$ cat src/rtl/dcache_pkg.sv
// Shared types and geometry for the direct-mapped data cache.
// 8 lines x 4 bytes: 3-bit tag, 3-bit index, 2-bit offset.
package dcache_pkg;

  localparam int TAG_W = 3;
  localparam int IDX_W = 3;
  localparam int OFF_W = 2;
  localparam int BLK_W = 32;
  localparam int LINES = 8;

  typedef enum logic [1:0] {
    IDLE      = 2'd0,
    MEM_WRITE = 2'd1,
    MEM_READ  = 2'd2
  } state_t;

endpackage

$ cat src/rtl/dcache_ctrl_fsm.sv
// Cache controller: sequences write-back and refill transfers and
// produces the stall plus the strobes that update the line arrays.
module dcache_ctrl_fsm
  import dcache_pkg::*;
(
  input  logic clk,
  input  logic reset,
  input  logic read,
  input  logic write,
  input  logic hit,
  input  logic line_dirty,
  input  logic mem_busywait,
  output logic busywait,
  output logic mem_read,
  output logic mem_write,
  output logic refill_en,
  output logic wb_done,
  output logic write_en
);

  state_t state, next_state;

  always_ff @(posedge clk) begin
    if (reset) state <= IDLE;
    else       state <= next_state;
  end

  // A miss on a dirty line must write the old block back before refilling.
  always_comb begin
    next_state = state;
    unique case (state)
      IDLE: begin
        if ((read || write) && !hit)
          next_state = line_dirty ? MEM_WRITE : MEM_READ;
      end
      MEM_WRITE: if (!mem_busywait) next_state = MEM_READ;
      MEM_READ:  if (!mem_busywait) next_state = IDLE;
      default:   next_state = IDLE;
    endcase
  end

  always_comb begin
    busywait  = (read || write) && !(state == IDLE && hit);
    mem_read  = (state == MEM_READ);
    mem_write = (state == MEM_WRITE);
    refill_en = (state == MEM_READ) && !mem_busywait;
    wb_done   = (state == MEM_WRITE) && !mem_busywait;
    write_en  = (state == IDLE) && hit && write;
  end

endmodule

$ cat src/rtl/dcache.sv
// Direct-mapped, write-back, write-allocate data cache between the CPU
// byte interface and a block-wide data memory.
module dcache
  import dcache_pkg::*;
(
  output logic        BUSYWAIT,
  input  logic        READ,
  input  logic        WRITE,
  input  logic [7:0]  WRITEDATA,
  output logic [7:0]  READDATA,
  input  logic [7:0]  ADDRESS,
  input  logic [31:0] PC,
  input  logic        RESET,
  input  logic        CLK,
  input  logic        mem_busywait,
  output logic        mem_read,
  output logic        mem_write,
  output logic [31:0] mem_writedata,
  input  logic [31:0] mem_readdata,
  output logic [5:0]  mem_address
);

  logic [LINES-1:0] valid;
  logic [LINES-1:0] dirty;
  logic [TAG_W-1:0] tag  [LINES];
  logic [BLK_W-1:0] data [LINES];

  logic [TAG_W-1:0] addr_tag;
  logic [IDX_W-1:0] idx;
  logic [OFF_W-1:0] off;
  logic             hit;
  logic             refill_en;
  logic             wb_done;
  logic             write_en;
  logic             unused_pc;

  assign addr_tag  = ADDRESS[7:5];
  assign idx       = ADDRESS[4:2];
  assign off       = ADDRESS[1:0];
  assign hit       = valid[idx] && (tag[idx] == addr_tag);
  assign READDATA  = data[idx][{off, 3'b000} +: 8];
  assign unused_pc = ^PC;

  dcache_ctrl_fsm u_ctrl (
    .clk          (CLK),
    .reset        (RESET),
    .read         (READ),
    .write        (WRITE),
    .hit          (hit),
    .line_dirty   (valid[idx] && dirty[idx]),
    .mem_busywait (mem_busywait),
    .busywait     (BUSYWAIT),
    .mem_read     (mem_read),
    .mem_write    (mem_write),
    .refill_en    (refill_en),
    .wb_done      (wb_done),
    .write_en     (write_en)
  );

  // Write-back targets the resident block; refill targets the requested one.
  always_comb begin
    mem_address   = '0;
    mem_writedata = '0;
    if (mem_write) begin
      mem_address   = {tag[idx], idx};
      mem_writedata = data[idx];
    end else if (mem_read) begin
      mem_address = ADDRESS[7:2];
    end
  end

  always_ff @(posedge CLK) begin
    if (RESET) begin
      valid <= '0;
      dirty <= '0;
      for (int i = 0; i < LINES; i++) begin
        tag[i]  <= '0;
        data[i] <= '0;
      end
    end else if (refill_en) begin
      data[idx]  <= mem_readdata;
      tag[idx]   <= addr_tag;
      valid[idx] <= 1'b1;
      dirty[idx] <= 1'b0;
    end else if (wb_done) begin
      dirty[idx] <= 1'b0;
    end else if (write_en) begin
      data[idx][{off, 3'b000} +: 8] <= WRITEDATA;
      dirty[idx]                    <= 1'b1;
    end
  end

endmodule

$ cat config.mk
export PLATFORM = asap7
export DESIGN_NAME = dcache
export DESIGN_NICKNAME = d
export VERILOG_FILES = /design/src/rtl/dcache_pkg.sv /design/src/rtl/dcache_ctrl_fsm.sv /design/src/rtl/dcache.sv
export SDC_FILE = /design/constraint.sdc
export NUM_CORES = 1
export LEC_CHECK = 0
export ABC_AREA = 1
export BUFFER_PORTS_ARGS = -buffer_cell BUFx2_ASAP7_75t_R
export CORE_UTILIZATION = 58
export CORNER = WC
export CTS_CLUSTER_SIZE = 20
export DETAILED_ROUTE_END_ITERATION = 6
export GPL_TIMING_DRIVEN = 0
export HOLD_SLACK_MARGIN = 8.0
export PLACE_DENSITY = 0.81
export SETUP_SLACK_MARGIN = 30.0
export SLEW_MARGIN = 20
export SYNTH_ARGS = -nofsm -noshare
export SYNTH_HDL_FRONTEND = slang
export SYNTH_SLANG_ARGS = --single-unit
$ cat constraint.sdc
# times in ps, capacitances in fF
create_clock -name CLK -period 1710 [get_ports CLK]
set_input_delay 171 -clock CLK [delete_from_list [all_inputs] [get_ports CLK]]
set_output_delay 171 -clock CLK [all_outputs]
set_load 5 [all_outputs]
==> impl_summary.md, run 1 <==
Timing
The tightest hold path in the finished design has a slack of about 96 ps. Setup repair after global routing left no endpoint under its margin. The worst setup skew after layout is 11.87 ps.

The final-report max-slew violation count is 0. The clock period minus final worst setup slack is 941.6 ps. The share of the clock period used by the worst path after layout is between 50% and 60%. The final-report setup violation count is 0. The setup TNS is 0 ps.

The relative max-transition margin is a little over a third. The number of hold violations in the final report is 0. For the pin with the worst max-slew slack, the measured transition is 208.1 ps. Static timing analysis puts the maximum clock frequency at 1062 MHz.

Final layout
The sequential cells in the finished layout cover a total of 86.90 um2. The final design area excluding fillers is 279.2 um2. Leaving out fill and tap cells, the most frequent cells in the layout are 571 x NAND2x1_ASAP7_75t_R, 321 x INVx1_ASAP7_75t_R, 298 x DFFHQNx1_ASAP7_75t_R.

The post-route netlist has 20.48% of its cells at a drive strength greater than 1. The post-synthesis to final-layout area growth is 7.851%. After the last flow step, the layout net total stands at 2,352. After filler insertion, the fill cell instance count of the layout stands at ~2,300. Measured on the finished design, the core utilization comes to 63.77%. Leaving out fill and tap cells, the most frequent cell in the layout is NAND2x1_ASAP7_75t_R. The final antenna diode count is 0. The multi-input combinational cells in the finished layout cover a total of 143.4 um2.

Flow run
The number of max-cap violations is 0.

Pwr
In this run the power density over the cells is 1222 nW/um2. After layout, the design draws a total of 341.2 uW. For this design the static power due to leakage is 3.545 uW. The peak supply drop is 0.6846 mV.

Synthesis
The register area share after synthesis is 33.56%. Each instance of the synthesized netlist takes up on average 0.1215 um2. The fraction of registers with async set/reset is 0%. The count of synthesis-stage warnings from yosys is 1. Synthesis handed over a netlist of 2,130 instances. The most used flip-flop cell after synthesis is DFFHQNx1_ASAP7_75t_R. The flop and latch count out of synthesis is 298. The number of nets handed over by synthesis was around 2,200.

In this run the cell area of the synthesized design comes to approximately 260 um2. Synthesis instantiated 37 different standard cells from the library.

Floorplan
The die area is 534.9 um2. In this run the vertical extent of the chip is 23.13 um. For this design the top-level I/O count stands at 134. The horizontal die dimension is 23.13 um. In this run the standard cell core region covers 437.8 um2. The initial utilization of the core area, before any placement, comes to 59.13%. The standard-cell row count is 77.

Clocking
CTS saw 298 sinks. Clock-pin slew was measured on the worst setup and hold paths at between 20 and 25 ps. After clock tree synthesis, the repair step resized 0 gates. The CTS tree is built. In this run, post-CTS hold repair placed 0 buffers. The clock tree root driver cell is BUFx4_ASAP7_75t_R. Clock latency on the worst-skew pair, taken at its later pin, is 147 ps. CTS built an H-tree with a depth of 2. The total setup buffers inserted after CTS is 0.

The TritonCTS buffer count is 38. The worst-case clock buffer depth is 3.

Route
In this run, the number of DRC markers left after iteration 0 of detailed routing was 378. The mean number of vias per cell is around 7.9. In the routed design, unresolved DRC markers number 0. Once detail routing completed, the nets flagged for antenna violations numbered 0.

The average wire per cell in the routed design is 2.862 um. The first TritonRoute pass finished after 4 iterations. The routed layout has ~19,000 vias.

The post-detailed-routing wire length is between 6000 and 7000 um.

Setup path
The path depth of the worst reg2reg path is 10. The endpoint type of the worst setup path is an output pin. The critical-path maximum fanout is 10. Data on the critical path arrives at its endpoint at 771 ps. The critical path startpoint category is an input port. The critical path in this run is classified as in -> out.

The endpoint required time on the critical path is 1539 ps. Across all register-to-register paths, the minimum setup slack is 1032 ps.

Global routing
The number of global-route vias before repair was 16,887. Summed over all layers, the global routing overflow is 0. The maximum number of pins on one net before global-route repair is 11.

The overall global routing resource usage is 15.68%. The first-pass GRT wire length is 10,070 um.

Place
The half-perimeter wire length after placement is 4826 um. The total cell area at the placement stage is 270.5 um2. The placer's final routability congestion estimate is about 0.65. The number of buffers added on ports is 97.

Status
The flow ran to the end, and the final reports show no timing, DRC or antenna violations.

Worst hold path
The cell count of the worst hold path is 4. The worst hold path belongs to the class in -> reg.
[layout make-up]
cell class / instances / share of cell area (%)
multi-input cells: 1369 / 51.35
flip-flops and latches: 298 / 31.12
inverters: 331 / 5.274
plain buffers: 132 / 4.976
clock buffers: 62 / 3.112
repair buffers: 97 / 2.533
well taps: 154 / 1.608
clock inverters: 1 / 0.02611
[final timing paths]
| check | from | end |
|---|---|---|
| max | ADDRESS[3] | READDATA[4] |
| min | mem_readdata[13] | data[3][13]$_SDFFCE_PN0P_ |
| max reg2reg | u_ctrl.state[0]$_SDFFE_PP0P_ | data[3][6]$_SDFFCE_PN0P_ |
| min reg2reg | data[0][15]$_SDFFCE_PN0P_ | data[0][15]$_SDFFCE_PN0P_ |
[registers in the layout (all words and copies together), names as in the netlist]
signal / count
data: 256
valid: 8
dirty: 8
tag: 24
u_ctrl.state: 2
[cells in the mapped netlist (18+ instances only)]
cell / count / area (um2)
NAND2x1_ASAP7_75t_R: 571 / 49.95
INVx1_ASAP7_75t_R: 321 / 14.04
DFFHQNx1_ASAP7_75t_R: 298 / 86.90
OAI21x1_ASAP7_75t_R: 282 / 32.89
BUFx2_ASAP7_75t_R: 83 / 6.051
AOI21x1_ASAP7_75t_R: 77 / 8.981
NOR2x1_ASAP7_75t_R: 77 / 6.736
AO32x1_ASAP7_75t_R: 63 / 7.348
BUFx6f_ASAP7_75t_R: 40 / 5.832
NAND2x2_ASAP7_75t_R: 36 / 5.249
AND2x4_ASAP7_75t_R: 33 / 4.811
OA211x2_ASAP7_75t_R: 32 / 3.732
AND2x2_ASAP7_75t_R: 31 / 2.712
AO22x1_ASAP7_75t_R: 27 / 3.543
AND3x1_ASAP7_75t_R: 24 / 2.100
AO21x1_ASAP7_75t_R: 22 / 1.925
NOR2x2_ASAP7_75t_R: 18 / 2.624
[routing by layer]
| layer | part of all wire, % | routed length [um] | up-vias | track usage [%] |
|---|---|---|---|---|
| M3 | 47 | 3294 | 1659 | 31.19 |
| M2 | 32 | 2255 | 10387 | 36.01 |
| M6 | 0.14 | 10 | 2 | 0 |
| M4 | 17 | 1155 | 243 | 5.228 |
| M5 | 3.9 | 273 | 14 | 4.166 |
| M7 | 0.057 | 4 | - | 0 |
| M1 | - | - | 7059 | - |
[logic make-up (layout without fill, tap and decap cells)]
kind of cell              count (synthesis)  in the layout  share of synthesized area [%]
AOI/OAI and AO/OA                       533            533                          24.33
xor gates and xnor gates                  1              1                        0.06195
DFF                                     298            298                          33.56
buffers and inverters                   463            623                          11.05
and+or+nand+nor                         835            835                          30.99
[worst max-delay path, cell delays in order]
cell and delay (ps):
BUFx6f_ASAP7_75t_R 24, BUFx2_ASAP7_75t_R 60, AND3x1_ASAP7_75t_R 97, INVx1_ASAP7_75t_R 113, BUFx2_ASAP7_75t_R 95, OA211x2_ASAP7_75t_R 79, OAI22x1_ASAP7_75t_R 30, AO21x1_ASAP7_75t_R 41
BUFx2_ASAP7_75t_R 48
[power by group]
part           internal, uW  switching (uW)
clock                  72.3            58.1
sequential              166           0.932
combinational          10.8            29.1
[metrics by stage]
step                      cells  worst slack, ps
after floorplan            2130            929.6
after global placement     2381            787.8
after detailed placement   2381            792.1
after CTS                  2444            789.3
after global routing       2444            758.0
final                      2444            768.4
No activity file was read; power rests on OpenSTA's default activity.
==> inputs of run 2 (changes only) <==
==> constraint.sdc (replaced) <==
# times in ps, capacitances in fF
create_clock -name CLK -period 880 [get_ports CLK]
set_input_delay 88 -clock CLK [delete_from_list [all_inputs] [get_ports CLK]]
set_output_delay 88 -clock CLK [all_outputs]
set_load 5 [all_outputs]
==> impl_summary.md, run 2 (synthesis gave the netlist of run 1 again) <==
Route
Dividing the detail-routed wire length by the instance count gives 2.836 um. The detail route stage leaves a number of antenna-violating nets equal to 0. Across all layers, the routed design uses between 15,000 and 20,000 vias. The post-detailed-routing wire length is between 7000 and 8000 um. The post-route DRC violation count is 0. The mean number of vias per cell is 7.854.

The detailed-routing iteration count for the pre-antenna-repair pass is 4. In this run, the number of DRC markers left after iteration 0 of detailed routing was 401.

Setup path
The slowest cell on the critical path is BUFx2_ASAP7_75t_R. The critical-path maximum fanout is 10. Counting stages on the worst path, the most repeated cell is BUFx2_ASAP7_75t_R. At the worst endpoint, the arrival time is 689 ps.

The kind of critical path is in -> out. STA classifies the critical path startpoint as an input port. For this run, the slowest stage of the critical path takes 89 ps.

The endpoint required time on the critical path is 792 ps. Traced cell by cell, the critical path runs through BUFx6f -> BUFx2 -> AND3x1 -> BUFx2 -> BUFx2 -> BUFx2 -> AOI221x1 -> AND3x1 -> NOR2x1 -> OR3x1 -> BUFx2. Counting cells, the worst reg-to-reg path comes to 10. STA classifies the critical path endpoint as an output pin.

Place
The placer's final routability congestion estimate is 0.6492. The number of buffers added on ports is 97. The total cell area at the placement stage is 270.5 um2. The half-perimeter wire length after placement is 4826 um. Before CTS, the worst setup slack after placement is roughly 120 ps. The placed cell count is 2,381.

Final layout
The proportion of layout cells with a drive suffix above 1 is 21.37%. The largest registers in the layout are data x256, tag x24. The library cell used most frequently in the layout, excluding fill and tap cells, is NAND2x1_ASAP7_75t_R. The top cell types in the final layout, fill and taps aside, are 571 x NAND2x1_ASAP7_75t_R, 321 x INVx1_ASAP7_75t_R, 298 x DFFHQNx1_ASAP7_75t_R. The largest register by flop count is data.

The number of nets in the layout is ~2,400. The final design area excluding fillers is 281.1 um2. The register with the most flip-flops in the layout has approximately 260 of them. The post-synthesis to final-layout area growth is 8.583%. The post-layout instance count excluding filler cells is between 2,000 and 2,500.

The final antenna diode count is 0.

Timing
Clock skew on the completed layout was measured at 12.07 ps. The final-report max-slew violation count is 0. The maximum clock frequency is 1287 MHz.

Setup repair after global routing left no endpoint under its margin. The slew at the pin with the worst max-slew slack is roughly 210 ps. The clock period could shrink to 777.2 ps. The final-report setup violation count is 0. Across all setup checks in the final design, the least slack found is between 100 and 150 ps. After layout, the worst path uses between 80% and 90% of the clock period.

The setup TNS is 0 ps. The number of hold violations in the final report is 0. In this run the tightest slew margin relative to its limit is 35.75%.

Clocking
The clock drives between 200 and 300 sinks. The maximum level of the CTS H-tree is 2. The clock transition at the registers of the reported paths is between 20 and 25 ps. The TritonCTS buffer count is 38.

The latest clock arrival within the worst-skew pair is roughly 150 ps. The clock tree root driver cell is BUFx4_ASAP7_75t_R. TritonCTS built the clock tree. The worst-case clock buffer depth is 3.

Status
The run finished with clean final reports.

Floorplan
The initialized floorplan defines 77 standard-cell rows. The die area is 534.9 um2. For this configuration, the core starts out at a cell density of around 59%. From bottom edge to top edge, the die measures around 23 um. The region available for standard cell placement spans around 440 um2. The I/O pin total is 134. The horizontal die dimension is 23.13 um.

Worst hold path
The cell count of the worst hold path is 4. The type of the worst min-delay path is in -> reg.

Global routing
The first global-routing pass estimated 10,070 um of wire. The number of global-route vias before repair is 16,891. Global routing used 15.68% of the available tracks.

After global routing the overflow that remains totals 0. The maximum number of pins on one net before global-route repair is 11.

Pwr
The peak supply drop is 1.330 mV. Power comes to roughly 660 uW. The leakage dissipation is 3.569 uW. Dividing total power by cell area gives a power density of 2353 nW/um2.

Flow run
Across the run, the number of max-cap violations was 0.
[run 2: cell type report]
class	count	area (um2)
multi-input cells	1369	143.4
inverters	331	14.73
plain buffers	132	13.89
repair buffers	123	8.967
well taps	154	4.491
clock buffers	62	8.690
flip-flops and latches	298	86.90
fillers	2286	156.7
clock inverters	1	0.07290
[run 2: final timing paths]
kind / start / to / slack [ps]
worst max-delay path: ADDRESS[3] / READDATA[7] / 103
worst min-delay path: mem_readdata[18] / data[2][18]$_SDFFCE_PN0P_ / 17
worst max register to register: u_ctrl.state[0]$_SDFFE_PP0P_ / data[3][6]$_SDFFCE_PN0P_ / 203
worst min register to register: data[0][15]$_SDFFCE_PN0P_ / data[0][15]$_SDFFCE_PN0P_ / 97
[run 2: routing by layer]
metal  track usage, %  vias to the layer above  wire, um
M3              31.19                     1670      3304
M6                  0                        4        19
M4              5.243                      242      1161
M2              36.00                    10350      2242
M1                  -                     7113         -
M7                  0                        -         7
M5              4.151                       20       271
[run 2: worst max-delay path: cells and delay by family]
kind            cells  cell delay, ps
buf+inv             6             383
simple gates        4             163
compound gates      1              38
[run 2: repair_timing]
action / in CTS / in global routing
gates resized for setup: 0 / 0
hold buffers: 3 / 23
setup buffers: 0 / 0
hold endpoints to repair: 4 / 113
[run 2: where the power goes]
part,total (uW),switching [uW],internal (uW)
Combinational,81.4,56.7,22.0
Clock,254,113,141
Sequential,326,1.81,324
[run 2: per-stage QoR]
stage          hold slack (ps)  utilization, %
2_1_floorplan            93.82               -
3_3_place_gp             95.56           61.77
3_5_place_dp             96.12           61.77
4_1_cts                  8.302           63.82
5_1_grt                  8.185           64.21
6_report                 16.50           64.21
==> inputs of run 3 (changes only) <==
--- a/config.mk
+++ b/config.mk
@@ -5,8 +5,9 @@
 export SDC_FILE = /design/constraint.sdc
 export NUM_CORES = 1
 export LEC_CHECK = 0
-export ABC_AREA = 1
+export ABC_AREA = 0
 export BUFFER_PORTS_ARGS = -buffer_cell BUFx2_ASAP7_75t_R
+export CAP_MARGIN = 20
 export CORE_UTILIZATION = 58
 export CORNER = WC
 export CTS_CLUSTER_SIZE = 20
@@ -18,4 +19,6 @@
 export SLEW_MARGIN = 20
 export SYNTH_ARGS = -nofsm -noshare
 export SYNTH_HDL_FRONTEND = slang
+export SYNTH_HIERARCHICAL = 1
+export SYNTH_MINIMUM_KEEP_SIZE = 0
 export SYNTH_SLANG_ARGS = --single-unit
==> impl_summary.md, run 3 <==
Status
The flow ran to the end, and the final reports show no timing, DRC or antenna violations.

Route
For this block, wires on M2 add up to 2094 um. The DRC marker count from the first detailed-route iteration is around 660. The post-route DRC violation count is 0.

The total number of vias is 18,795. After detailed routing, the total wire length is a little over 7000 um. The M4 routed wirelength is 1427 um.

The detail route stage leaves a number of antenna-violating nets equal to 0. Before antenna repair, the detailed router went through 4 iterations. Wire segments on M3 add up to 3299 um in the final route. After detailed routing, the number of vias per cell comes to a little over 9. After detailed routing, the average wire length per cell comes to 3.562 um.

Clocking
The total setup buffers inserted after CTS is 0. The latest clock arrival within the worst-skew pair is 141 ps. The worst-case clock buffer depth is 3. The TritonCTS buffer count is 37.

The number of clock sinks is 298. The CTS tree is built. After clock tree synthesis, the clock-pin slew on the worst setup and hold paths is ~23 ps. CTS built an H-tree with a depth of 2. The hold buffer count at CTS is 0. CTS placed an instance of BUFx4_ASAP7_75t_R at the clock tree root.

Global routing
The number of global-route vias before repair was 16,219. Global routing used 17.95% of the available tracks across all layers. The maximum number of pins on one net before global-route repair is 13. The first-pass GRT wire length is around 10,000 um.

The total global routing overflow is 0.

Worst hold path
The capture endpoint of the worst hold path is data[0][15]$_SDFFCE_PN0P_. The cell count of the worst hold path is 3. The hold path startpoint is mem_readdata[15]. The min-delay analysis places its worst path in the category in -> reg.

Setup path
In this run the critical register-to-register path is launched from tag[7][1]$_SDFFCE_PN0P_. The critical path startpoint category is an input port. The endpoint identified for the worst register-to-register timing path is data[5][8]$_SDFFCE_PN0P_. The arrival time at the worst endpoint is approximately 960 ps. The worst setup path is captured at a flip-flop. The delay contributed by the slowest stage of the critical path is 77 ps. The internal reg-to-reg setup slack is 76 ps. The critical path in this run is classified as in -> reg. The family of cells with the greatest summed delay on the critical path is simple AND/OR/NAND/NOR gates. The path depth of the worst reg2reg path is 14.

The endpoint required time on the critical path is 997 ps. Along the worst path, the maximum fanout reaches 10. The cell that appears most often on the critical path is BUFx2_ASAP7_75t_R.

The number of buffers and inverters on the critical path is 6. The slowest cell on the critical path is OR4x1_ASAP7_75t_R. The critical path goes through BUFx2 -> BUFx6f -> AND2x4 -> BUFx2 -> OA211x2 -> OR4x1 -> XNOR2x2 -> AND4x1 -> AND4x2 -> INVx1 -> OR4x1 -> AO21x1 -> OR2x2 -> BUFx2 -> BUFx3 -> OAI21x1 -> OA21x2.

Place
The placer's final routability congestion estimate is 0.7002. The number of buffers added on ports is 97. The half-perimeter wire length after placement is 5235 um.

Synthesis
The area share of the largest cell type after synthesis is a little under 40%. Yosys instantiated no cell more often than DFFHQNx1_ASAP7_75t_R. The synthesized-area fraction occupied by ao, oa, aoi and oai cells is between 30 and 40%. The flop and latch count out of synthesis is just under 300.

The average size of a mapped cell is 0.1301 um2. The synthesized-area fraction occupied by adder cells is 0%. In this run, distinct cell masters in the synthesized netlist total 43.

Sorting the synthesized cells by how often they occur yields 298 x DFFHQNx1_ASAP7_75t_R, 257 x OAI21x1_ASAP7_75t_R, 246 x OR3x1_ASAP7_75t_R, 124 x BUFx2_ASAP7_75t_R, 110 x NAND2x1_ASAP7_75t_R. Among all flip-flop cells after synthesis, the most frequent one is DFFHQNx1_ASAP7_75t_R. Of all flip-flops after synthesis, the portion carrying an async set or reset was 0%. The fraction of the mapped netlist area in simple logic gates is a little under a quarter. The parity-gate share of the synthesized area counting xor and xnor cells is 0.2132%.

Summed over all instances, the cell type with the most area after synthesis is DFFHQNx1_ASAP7_75t_R. Of the synthesized area, sequential elements account for 38.50%. Yosys attributes the largest share of cell area to DFFHQNx1_ASAP7_75t_R 38%, OAI21x1_ASAP7_75t_R 13%, OR3x1_ASAP7_75t_R 9.5%, NAND2x1_ASAP7_75t_R 4.3%, AND2x2_ASAP7_75t_R 4.1%. After synthesis, the largest family of logic cells by area is compound AO/OA/AOI/OAI gates.

The cell area after synthesis is about 230 um2. The synthesized netlist cell count is 1,735. The Yosys step of the flow raised 33 warnings. The post-synthesis net count is 1,820.

Final layout
The area of combinational cells with multiple inputs is 121.3 um2. The proportion of layout cells with a drive suffix above 1 is 32.58%. The number of flip-flops under the largest register name is 256.

Leaving out fill and tap cells, the most frequent cell in the layout is DFFHQNx1_ASAP7_75t_R. The top cell types in the final layout, fill and taps aside, are 298 x DFFHQNx1_ASAP7_75t_R, 257 x OAI21x1_ASAP7_75t_R, 246 x OR3x1_ASAP7_75t_R. For this run, the post-layout net count is a little under 2,000. The layout has 2,018 filler cells. The largest registers in the layout are data x256, tag x24. The final antenna diode count is 0. The footprint of the flip-flops and latches is ~87 um2. The largest register by flop count is data. The post-synthesis to final-layout area growth is 9.050%.

Timing
Setup violations remaining at the end of the flow were counted as 0. Across all hold checks on the routed design, the worst slack comes to 21.10 ps. The worst path uses 95.31% of the clock period. The final-report max-slew violation count is 0. The slew at the pin with the worst max-slew slack is about 180 ps. The relative max-transition margin is a little over two fifths.

Timing would allow up to 1192 MHz. After layout, the minimum clock period comes to 838.8 ps. Setup repair after global routing left no endpoint under its margin. The number of hold violations in the final report is 0. Across the routed clock network, the largest skew measured is 9.453 ps.

Floorplan
In this run the core area contains 72 standard-cell rows. The die area is around 470 um2. Measured along the x axis, the die boundary spans 21.73 um.

In this run the count of I/O pins placed on the die edge is 134. The floorplan step defined a core boundary enclosing roughly 380 um2. The vertical extent of the die is about 22 um. The starting utilization of the core area is about 60%.

Pwr
For this design the static power due to leakage is 3.406 uW. Total power for the finished layout comes to between 600 and 700 uW. Power spread over the standard cell area amounts to between 2000 and 3000 nW/um2.

The peak supply drop is 0.9919 mV.

Flow run
The number of max-cap violations is 0.
## run 3: cell types whose count changed after synthesis, moves of 41 or more
| cell | before | now |
|---|---|---|
| NOR2x1_ASAP7_75t_R | 77 | 33 |
| BUFx2_ASAP7_75t_R | 83 | 124 |
| NAND2x1_ASAP7_75t_R | 571 | 110 |
| AO21x1_ASAP7_75t_R | 22 | 66 |
| INVx1_ASAP7_75t_R | 321 | 99 |
| OA211x2_ASAP7_75t_R | 32 | 77 |
| OR3x1_ASAP7_75t_R | 9 | 246 |
| OR2x2_ASAP7_75t_R | 1 | 51 |
| AND2x2_ASAP7_75t_R | 31 | 105 |
| AO32x1_ASAP7_75t_R | 63 | 12 |
## run 3: area by class of cell
class,count,area share [%]
multi-input cells,1173,49.27
flip-flops and latches,298,35.30
plain buffers,158,5.219
clock buffers,59,3.596
repair buffers,97,2.873
inverters,106,1.943
well taps,144,1.706
clock inverters,3,0.08885
## run 3: tightest hold or removal path: stages
cell and delay (ps):
BUFx2_ASAP7_75t_R 24, AOI21x1_ASAP7_75t_R 51, OAI21x1_ASAP7_75t_R 21
## run 3: worst max path at each step
stage          startpoint                       end  slack [ps]  cells past startpoint
2_1_floorplan  ADDRESS[3]  data[5][9]$_SDFFCE_PN0P_          69                     17
3_3_place_gp   ADDRESS[4]  data[2][3]$_SDFFCE_PN0P_        -118                     16
3_5_place_dp   ADDRESS[4]  data[2][3]$_SDFFCE_PN0P_        -120                     16
4_1_cts        ADDRESS[4]  data[5][9]$_SDFFCE_PN0P_          42                     17
5_1_grt        ADDRESS[4]  data[5][8]$_SDFFCE_PN0P_          47                     17
6_report       ADDRESS[4]  data[5][8]$_SDFFCE_PN0P_          41                     17
## run 3: kinds of logic after synthesis
kind of cell | count (synthesis)
flops | 298
buf+inv | 264
simple gates | 589
compound gates | 581
xor+xnor | 3
## run 3: timing repair
item / CTS / global route
pin swaps: 0 / 0
endpoints found under the setup margin: 8 / 3
cloned: 0 / 0
resized for setup: 2 / 1
## run 3: per-layer routing
metal | vias up | track usage, %
M1 | 6351 | -
M2 | 9965 | 39.33
M3 | 2058 | 34.69
M4 | 380 | 8.164
M5 | 39 | 5.899
M6 | 2 | 0
M7 | - | 0
## run 3: stage by stage
stage,instance area [um2],setup TNS [ps],utilization (%),worst slack (ps),instances
after floorplan,225.7,0,-,69.06,1735
after global placement,237.0,-14554,62.02,-117.9,1976
after detailed placement,237.0,-15544,62.02,-120.4,1976
after CTS,246.1,0,64.41,41.94,2038
after global routing,246.1,0,64.42,46.78,2038
final,246.1,0,64.42,41.25,2038
## run 3: power by group
part	internal, uW	switching (uW)	leakage (uW)	total (uW)
combinational	30.8	57.6	2.49	90.9
sequential	323	2.66	0.752	326
clock	147	115	0.165	262
total	500	176	3.41	679
